--- config.mk ---
export PLATFORM = asap7
export DESIGN_NAME = mul_div_unit
export DESIGN_NICKNAME = d
export VERILOG_FILES = /design/src/rtl/mul_div_unit_pkg.sv /design/src/rtl/mul_div_unit_div_core.sv /design/src/rtl/mul_div_unit.sv
export SDC_FILE = /design/constraint.sdc
export NUM_CORES = 2
export LEC_CHECK = 0
export ABC_AREA = 1
export BUFFER_PORTS_ARGS = -buffer_cell BUFx4_ASAP7_75t_R
export CAP_MARGIN = 10
export CORE_MARGIN = 1
export CORE_UTILIZATION = 55
export CORNER = WC
export CTS_CLUSTER_DIAMETER = 5
export DETAILED_ROUTE_END_ITERATION = 10
export HOLD_SLACK_MARGIN = 8.0
export PLACE_DENSITY = 0.78
export SLEW_MARGIN = 20
export SYNTH_ARGS = -nofsm -noshare
export SYNTH_HDL_FRONTEND = slang
export SYNTH_SLANG_ARGS = --single-unit
--- constraint.sdc ---
# times in ps, capacitances in fF
create_clock -name clk -period 2090 [get_ports clk]
set_clock_uncertainty 10 [all_clocks]
set_input_delay 418 -clock clk [delete_from_list [all_inputs] [get_ports clk]]
set_output_delay 418 -clock clk [all_outputs]
set_load 0.5 [all_outputs]
--- src/rtl/mul_div_unit_pkg.sv ---
// Shared encodings for the multiply/divide unit.
// Op codes, FSM states and the operand magnitude helper.
package mul_div_unit_pkg;

  localparam int MDU_OP_LENGTH  = 3;
  localparam int MDU_DIV_CYCLES = 33;

  localparam logic [MDU_OP_LENGTH-1:0] MDU_OP_NONE  = 3'd0;
  localparam logic [MDU_OP_LENGTH-1:0] MDU_OP_MULT  = 3'd1;
  localparam logic [MDU_OP_LENGTH-1:0] MDU_OP_MULTU = 3'd2;
  localparam logic [MDU_OP_LENGTH-1:0] MDU_OP_DIV   = 3'd3;
  localparam logic [MDU_OP_LENGTH-1:0] MDU_OP_DIVU  = 3'd4;
  localparam logic [MDU_OP_LENGTH-1:0] MDU_OP_MTHI  = 3'd5;
  localparam logic [MDU_OP_LENGTH-1:0] MDU_OP_MTLO  = 3'd6;

  typedef enum logic [1:0] {
    S_IDLE,
    S_MUL,
    S_DIV,
    S_FIX
  } mdu_state_e;

  function automatic logic [31:0] mag32(
    input logic [31:0] v,
    input logic        sgn
  );
    return (sgn && v[31]) ? (32'd0 - v) : v;
  endfunction

endpackage

--- src/rtl/mul_div_unit_div_core.sv ---
// Restoring divider on unsigned magnitudes.
// One quotient bit per cycle, MSB first, 32 iterations.
module mdu_div_core (
  input  logic        clk,
  input  logic        rst,
  input  logic        start,
  input  logic        flush,
  input  logic [31:0] dividend,
  input  logic [31:0] divisor,
  output logic        last,
  output logic [31:0] quo,
  output logic [31:0] rem
);

  logic [31:0] quo_q, quo_d;
  logic [31:0] rem_q, rem_d;
  logic [31:0] dvs_q, dvs_d;
  logic [4:0]  cnt_q, cnt_d;
  logic        run_q, run_d;
  logic [32:0] rem_t;
  logic [32:0] diff;

  // Load operands or perform one shift/subtract step.
  always_comb begin
    quo_d = quo_q;
    rem_d = rem_q;
    dvs_d = dvs_q;
    cnt_d = cnt_q;
    run_d = run_q;
    rem_t = {rem_q, quo_q[31]};
    diff  = rem_t - {1'b0, dvs_q};
    if (flush) begin
      run_d = 1'b0;
    end else if (start) begin
      quo_d = dividend;
      rem_d = 32'd0;
      dvs_d = divisor;
      cnt_d = 5'd31;
      run_d = 1'b1;
    end else if (run_q) begin
      if (!diff[32]) begin
        rem_d = diff[31:0];
        quo_d = {quo_q[30:0], 1'b1};
      end else begin
        rem_d = rem_t[31:0];
        quo_d = {quo_q[30:0], 1'b0};
      end
      cnt_d = cnt_q - 5'd1;
      if (cnt_q == 5'd0) run_d = 1'b0;
    end
  end

  // Datapath registers.
  always_ff @(posedge clk or negedge rst) begin
    if (!rst) begin
      quo_q <= '0;
      rem_q <= '0;
      dvs_q <= '0;
      cnt_q <= '0;
      run_q <= 1'b0;
    end else begin
      quo_q <= quo_d;
      rem_q <= rem_d;
      dvs_q <= dvs_d;
      cnt_q <= cnt_d;
      run_q <= run_d;
    end
  end

  assign last = run_q && (cnt_q == 5'd0);
  assign quo  = quo_q;
  assign rem  = rem_q;

endmodule

--- src/rtl/mul_div_unit.sv ---
// EXE-stage multiply/divide unit owning HI/LO.
// FSM, sign fix-up and multiply path; divide iterations in mdu_div_core.
module mul_div_unit
  import mul_div_unit_pkg::*;
#(
  parameter int MUL_CYCLES = 2,
  parameter int XLEN       = 32
) (
  input  logic                     clk,
  input  logic                     rst,
  input  logic                     start,
  input  logic [MDU_OP_LENGTH-1:0] op,
  input  logic [XLEN-1:0]          opnd_a,
  input  logic [XLEN-1:0]          opnd_b,
  input  logic                     flush,
  output logic                     busy,
  output logic                     done,
  output logic [XLEN-1:0]          hi,
  output logic [XLEN-1:0]          lo
);

  mdu_state_e  state_q, state_d;
  logic [2:0]  cnt_q, cnt_d;
  logic [31:0] a_q, a_d;
  logic [31:0] b_q, b_d;
  logic        sgn_q, sgn_d;
  logic        negq_q, negq_d;
  logic        negr_q, negr_d;
  logic        dz_q, dz_d;
  logic [31:0] hi_q, hi_d;
  logic [31:0] lo_q, lo_d;
  logic        done_q, done_d;

  logic        is_mul, is_div, is_sdiv;
  logic        div_start, div_last;
  logic [31:0] div_quo, div_rem;
  logic [63:0] ext_a, ext_b, prod;

  assign is_mul  = (op == MDU_OP_MULT) || (op == MDU_OP_MULTU);
  assign is_sdiv = (op == MDU_OP_DIV);
  assign is_div  = is_sdiv || (op == MDU_OP_DIVU);

  assign ext_a = {{32{sgn_q & a_q[31]}}, a_q};
  assign ext_b = {{32{sgn_q & b_q[31]}}, b_q};
  assign prod  = ext_a * ext_b;

  // Next-state, operand capture and HI/LO update.
  always_comb begin
    state_d   = state_q;
    cnt_d     = cnt_q;
    a_d       = a_q;
    b_d       = b_q;
    sgn_d     = sgn_q;
    negq_d    = negq_q;
    negr_d    = negr_q;
    dz_d      = dz_q;
    hi_d      = hi_q;
    lo_d      = lo_q;
    done_d    = 1'b0;
    div_start = 1'b0;
    if (flush) begin
      state_d = S_IDLE;
    end else begin
      unique case (state_q)
        S_IDLE: begin
          if (start) begin
            unique case (1'b1)
              is_mul: begin
                a_d     = opnd_a;
                b_d     = opnd_b;
                sgn_d   = (op == MDU_OP_MULT);
                cnt_d   = 3'(MUL_CYCLES - 1);
                state_d = S_MUL;
              end
              is_div: begin
                a_d       = opnd_a;
                b_d       = opnd_b;
                sgn_d     = is_sdiv;
                negq_d    = is_sdiv & (opnd_a[31] ^ opnd_b[31]);
                negr_d    = is_sdiv & opnd_a[31];
                dz_d      = (opnd_b == 32'd0);
                div_start = 1'b1;
                state_d   = S_DIV;
              end
              (op == MDU_OP_MTHI): hi_d = opnd_a;
              (op == MDU_OP_MTLO): lo_d = opnd_a;
              default: ;
            endcase
          end
        end
        S_MUL: begin
          if (cnt_q == 3'd0) begin
            {hi_d, lo_d} = prod;
            done_d       = 1'b1;
            state_d      = S_IDLE;
          end else begin
            cnt_d = cnt_q - 3'd1;
          end
        end
        S_DIV: begin
          if (div_last) state_d = S_FIX;
        end
        S_FIX: begin
          if (dz_q) begin
            lo_d = 32'hFFFF_FFFF;
            hi_d = a_q;
          end else begin
            lo_d = negq_q ? (32'd0 - div_quo) : div_quo;
            hi_d = negr_q ? (32'd0 - div_rem) : div_rem;
          end
          done_d  = 1'b1;
          state_d = S_IDLE;
        end
      endcase
    end
  end

  // Architectural and control state.
  always_ff @(posedge clk or negedge rst) begin
    if (!rst) begin
      state_q <= S_IDLE;
      cnt_q   <= '0;
      a_q     <= '0;
      b_q     <= '0;
      sgn_q   <= 1'b0;
      negq_q  <= 1'b0;
      negr_q  <= 1'b0;
      dz_q    <= 1'b0;
      hi_q    <= '0;
      lo_q    <= '0;
      done_q  <= 1'b0;
    end else begin
      state_q <= state_d;
      cnt_q   <= cnt_d;
      a_q     <= a_d;
      b_q     <= b_d;
      sgn_q   <= sgn_d;
      negq_q  <= negq_d;
      negr_q  <= negr_d;
      dz_q    <= dz_d;
      hi_q    <= hi_d;
      lo_q    <= lo_d;
      done_q  <= done_d;
    end
  end

  mdu_div_core u_div (
    .clk      (clk),
    .rst      (rst),
    .start    (div_start),
    .flush    (flush),
    .dividend (mag32(opnd_a, is_sdiv)),
    .divisor  (mag32(opnd_b, is_sdiv)),
    .last     (div_last),
    .quo      (div_quo),
    .rem      (div_rem)
  );

  assign busy = (state_q != S_IDLE);
  assign done = done_q;
  assign hi   = hi_q;
  assign lo   = lo_q;

endmodule

=== After elaboration in Yosys (flattened, before gate mapping) ===
Index checks and enable logic that the tools add are counted.

* Word-level logic and storage cells: 117
* Bits in registers: 240
* Bits of input ports: 71
* Output and inout port bits: 66

* $mul: 1
* Equal/unequal tests: 19
* Reductions and logical operators: 24
* Muxes and demuxes: 44
* Bitwise gates (word level): 6
* Add/sub/neg operators: 7

{| class="wikitable"
|+ Operators with widths
! cell !! number
|-
| $mux W32 || 17
|-
| $pmux W32 S3 || 2
|-
| $sub A1 B32 Y32 const A || 4
|-
| $mul A33 B33 Y64 || 1
|-
| $sub A33 B32 Y33 || 1
|-
| $logic_not A32 Y1 || 1
|-
| $reduce_and A4 Y1 || 4
|-
| $reduce_and A5 Y1 || 3
|-
| $ne A2 B2 Y1 const B || 6
|-
| $mux W1 || 11
|-
| $mux W5 || 2
|-
| $eq A3 B3 Y1 const B || 3
|-
| $mux W3 || 3
|-
| $ne A3 B3 Y1 const B || 3
|-
| $mux W2 || 4
|-
| $pmux W2 S4 || 1
|-
| $reduce_bool A2 Y1 || 4
|-
| $eq A3 B2 Y1 const B || 2
|-
| $pmux W3 S2 || 1
|-
| $logic_not A5 Y1 || 1
|-
| $sub A5 B1 Y5 const B || 1
|-
| $and A1 B1 Y1 || 4
|-
| $eq A2 B2 Y1 const B || 2
|-
| $ne A4 B4 Y1 const B || 1
|-
| other kinds (14) || 19
|}

=== Longest topological paths before layout ===
* Word-level depth: 8
* Depth in mapped cells: 41
* Depth with buffers taken out: 37

=== Modules after synthesis ===
A second synthesis with hierarchy kept.

* Cells, all modules: 7699
* Area total of the unflattened synthesis: 822.152 µm²

{| class="wikitable"
|+ By module, submodules not included
! module !! instances !! cells each !! area an instance (µm²)
|-
| mul_div_unit || 1 || 6671 || 695.233
|-
| mdu_div_core || 1 || 1028 || 126.919
|}

=== Least setup slack after synthesis ===
No wires, ideal clock.

* Path kind: flip-flop to flip-flop
* From: register a_q[1]
* To: register hi_q[6] (netlist: hi[6])
* Arrival: 1813.2 ps
* Stages on the path, launching flop included: 38
* Buffers on the path: 5
* Setup time: 36.9 ps
* Required time: 2043.1 ps
* Path slack: 229.8 ps
* Cell sequence: DFFASRHQNx1 BUFx6f BUFx2 BUFx2 BUFx2 NOR2x1 AO32x1 BUFx2 FAx1 INVx1 FAx1 INVx1 NAND3x1 INVx2 OAI21x1 XNOR2x2 XOR2x2 FAx1 [2 not listed] AOI21x1 OAI21x1 NAND2x2 FAx1 NOR2x1 OA21x2 AND2x2 OA31x2 AO21x1 AO21x1 AO21x1 AO21x1 AO21x1 AO21x1 AO21x1 AND2x2 OR3x1 AOI21x1

* Word-level cells in the longest chain between the ends: 3

{| class="wikitable"
|+ RTL lines
! item !! line !! text
|-
| start, declared || mul_div_unit.sv:24 || <nowiki>logic [31:0] a_q, a_d;</nowiki>
|-
| start signal, assigned || mul_div_unit.sv:123 || <nowiki>a_q <= '0;</nowiki>
|-
| start signal, assigned || mul_div_unit.sv:135 || <nowiki>a_q <= a_d;</nowiki>
|-
| $mul A33 B33 Y64 || mul_div_unit.sv:45 || <nowiki>assign prod = ext_a * ext_b;</nowiki>
|-
| $mux W32 || mul_div_unit.sv:92 || <nowiki>if (cnt_q == 3'd0) begin</nowiki>
|-
| $pmux W32 S3 || mul_div_unit.sv:64 || <nowiki>unique case (state_q)</nowiki>
|-
| end signal, assigned || mul_div_unit.sv:141 || <nowiki>hi_q <= hi_d;</nowiki>
|-
| end, declared || mul_div_unit.sv:30 || <nowiki>logic [31:0] hi_q, hi_d;</nowiki>
|}

No other way between the ends. The select of a mux whose other input is x is not followed.
A chain may end at the register's enable or synchronous reset.

=== Final worst setup path ===
* From: register b_q[5]
* To: register hi_q[6] (netlist: hi[6])

* Word-level cells in the longest chain between the ends: 3

{| class="wikitable"
|+ RTL lines
! item !! line !! text
|-
| start, declared || mul_div_unit.sv:25 || <nowiki>logic [31:0] b_q, b_d;</nowiki>
|-
| start signal, assigned || mul_div_unit.sv:124 || <nowiki>b_q <= '0;</nowiki>
|-
| start signal, assigned || mul_div_unit.sv:136 || <nowiki>b_q <= b_d;</nowiki>
|-
| $mul A33 B33 Y64 || mul_div_unit.sv:45 ||
|-
| $mux W32 || mul_div_unit.sv:92 ||
|-
| $pmux W32 S3 || mul_div_unit.sv:64 ||
|}

No other way between the ends. The select of a mux whose other input is x is not followed.

==> results.yml <==
setup_path:
  end_kind: "register"
  worstReg2RegStart: "b_q[5]"
  crit_type: "reg2reg"
  crit_required_ps: 2191
  worst-path-stages: 34
  rrSetupSlack_ps: 151
  path_max_fanout: 16
  r2r-end: "hi[6]"
  arrival_ps: 2040
  worstSetupStartpointType: "register"
  max_stage_delay_ps: 169
  crit_top_cell: "AO21x1"
  ff2ff_path_depth: 34
  path_buf_inv: 6
  cp_slowest_cell: "FAx1"
  critical-path-top-delay-family: "compound AO/OA/AOI/OAI gates"
timing:
  rsz0062_at_grt: "false"
  fin_crit_ps: 1939
  relSlewSlack_pct: 20.76
  finalHoldViolCount: 0
  setup_tns_ps: 0
  tightest_slew_ps: 253.6
  fmax_mhz: 515.7
  report.final.slew_viol_count: 0
  finalCritPeriodShare_pct: 92.78
  setup_viol: 0
logic_synthesis:
  yosysWarnings: 1
  synthDominantCellAreaShare_pct: 26.16
  synthTopCellsByCount: "2106 x INVx1, 1218 x NOR2x1, 1021 x FAx1, 453 x AO21x1, 400 x XOR2x2"
  yosysMostFrequentCell: "INVx1"
  syn_inst: 7380
  netlist_area_um2: 796.7
  yosysSeqAreaShare_pct: 11.42
  yosys_register_bits: 240
  synth.area.top_cells: "FAx1 26%, NOR2x1 13%, INVx1 12%"
  synth_cell_type_count: 42
  synth.avg_cell_area_um2: 0.1079
  yosys.area.top_type: "FAx1"
  async_flop_share_pct: 100.0
  ys.flop_type: "DFFASRHQNx1"
clocking:
  postCtsSetupRepairBufs: 0
  cts_hold_buf: 0
  cts_resized: 0
  numCtsBuffers: 29
  clk_pin_slew_ps: 22
  h-tree-depth: 1
  cts-root-buf: "BUFx8"
  clk_latency_ps: 147
  clockBufferDepth: 3
  cts_tree: "built"
  clkSinkCount: 240
floorplanning:
  rows: 140
  die_x_um: 40.06
  boundaryPins: 137
  coreArea_um2: 1437
  start_util_pct: 55.44
  die_h_um: 40.06
  die-area_um2: 1605
drt:
  vias: 59560
  ant_nets: 0
  drc_errors: 0
  wl_per_cell_um: 2.705
  drtIter0Drc: 1475
  via_per_inst: 7.532
  wirelength_um: 21390
  drt_pass1_iterations: 5
global_routing:
  grt_pass1_wl_um: 32190
  grt_usage_pct: 15.99
  m3_usage_pct: 32.25
  grt_use_m2_pct: 34.70
  grt_max_degree: 72
  top_usage_layer: "M2"
  grt_pass1_vias: 56410
  grt_use_m4_pct: 6.640
  grt_overflow: 0
placement:
  routabilityCongestion: 0.6970
  place_area_um2: 814.6
  port_buffers: 136
  hpwl_um: 17220
worst_hold_path:
  worstHoldStart: "cnt_q[2]"
  hp-class: "reg2reg"
  whs_endpoint: "cnt_q[2]"
  whs_path_depth: 1
finish:
  finalInstanceArea_um2: 830.0
  drive_gt1_share_pct: 18.01
  syn_to_final_growth_pct: 4.189
  nets: 8626
  n_fill_cell: 7205
  multi_input_area_um2: 584.8
  antenna_cells: 0
  seqCellArea_um2: 90.98
job:
  cap_violations: 0
outcome:
  outcome: "finished, final reports clean"
-- kinds of logic (layout without fill, tap and decap cells) --
group,after synthesis,count (layout),share of synthesized area [%]
buf+inv,2496,2433,15.17
simple gates,2075,2075,23.01
xor+xnor,506,506,10.19
flops,240,240,11.42
other cells,1,240,0.005490
compound gates,1026,1026,13.80
fa+ha+maj,1036,1036,26.41
-- layer usage --
metal / wire length (µm) / share of wire, % / vias to the layer above
M7: 55 / 0.26 / -
M6: 70 / 0.33 / 15
M5: 1117 / 5.2 / 60
M4: 4237 / 20 / 763
M3: 10300 / 48 / 6155
M2: 5603 / 26 / 33200
M1: - / - / 19360
-- through the flow --
step | hold slack, ps | setup slack (ps) | std cells | utilization (%)
3_3_place_gp | 69.39 | 197.4 | 7840 | 56.64
2_1_floorplan | 66.67 | 229.8 | 7619 | -
3_5_place_dp | 70.58 | 189.2 | 7846 | 56.69
6_report | 70.45 | 150.8 | 7907 | 57.76
5_1_grt | 73.85 | 94.10 | 7907 | 57.76
4_1_cts | 70.18 | 180.5 | 7899 | 57.64
-- worst reg2reg max path: cells and delay by family, from the launching register on --
kind	cells	stage delay (ps)
AOI/OAI and AO/OA	13	528
adders and majority gates	5	410
and+or+nand+nor	8	346
buffers and inverters	6	331
DFF	1	151
xor gates and xnor gates	2	128
-- worst max-delay path by stage --
stage	startpoint	to	slack [ps]
after floorplan	a_q[1]	hi[6]	230
after global placement	b_q[5]	hi[6]	197
after detailed placement	b_q[5]	hi[6]	189
after CTS	b_q[5]	hi[6]	181
after global routing	b_q[5]	hi[6]	94
final	b_q[5]	hi[6]	151
-- cell type report --
cell class	count	share of cell area (%)
Clock inverter	23	0.5744
Inverter	2112	11.16
Tie cell	240	1.265
Clock buffer	30	1.077
Timing Repair Buffer	268	3.272
Tap cell	351	1.233
Sequential cell	240	10.96
Multi-Input combinational cell	4643	70.46
-- registers in the layout (all words and copies together) (netlist names), 2 cells and up --
name         count
b_q             32
u_div.rem       32
u_div.cnt_q      5
u_div.quo       32
cnt_q            3
lo              32
hi              32
u_div.dvs_q     32
a_q             32
state_q          2
-- cells in the final DEF (no fill, tap or decap), types with 24 or more instances in the layout --
master,n
AO32x1,56
TIEHIx1,240
AO21x1,452
AO22x1,34
AOI22x1,38
FAx1,1021
AND3x1,170
BUFx4,135
AOI21x1,109
OR3x1,61
OAI21x1,144
OA211x2,46
AND2x2,342
NAND2x1,228
XOR2x2,400
AO221x1,24
DFFASRHQNx1,240
BUFx2,57
OA21x2,80
NOR2x1,1218
BUFx16f,28
BUFx3,29
BUFx5,26
XNOR2x2,106
INVx1,2098
Power is left out: the tool's default activity adds up to more than one toggle a clock period on the data nets, which glitch-free logic cannot reach.
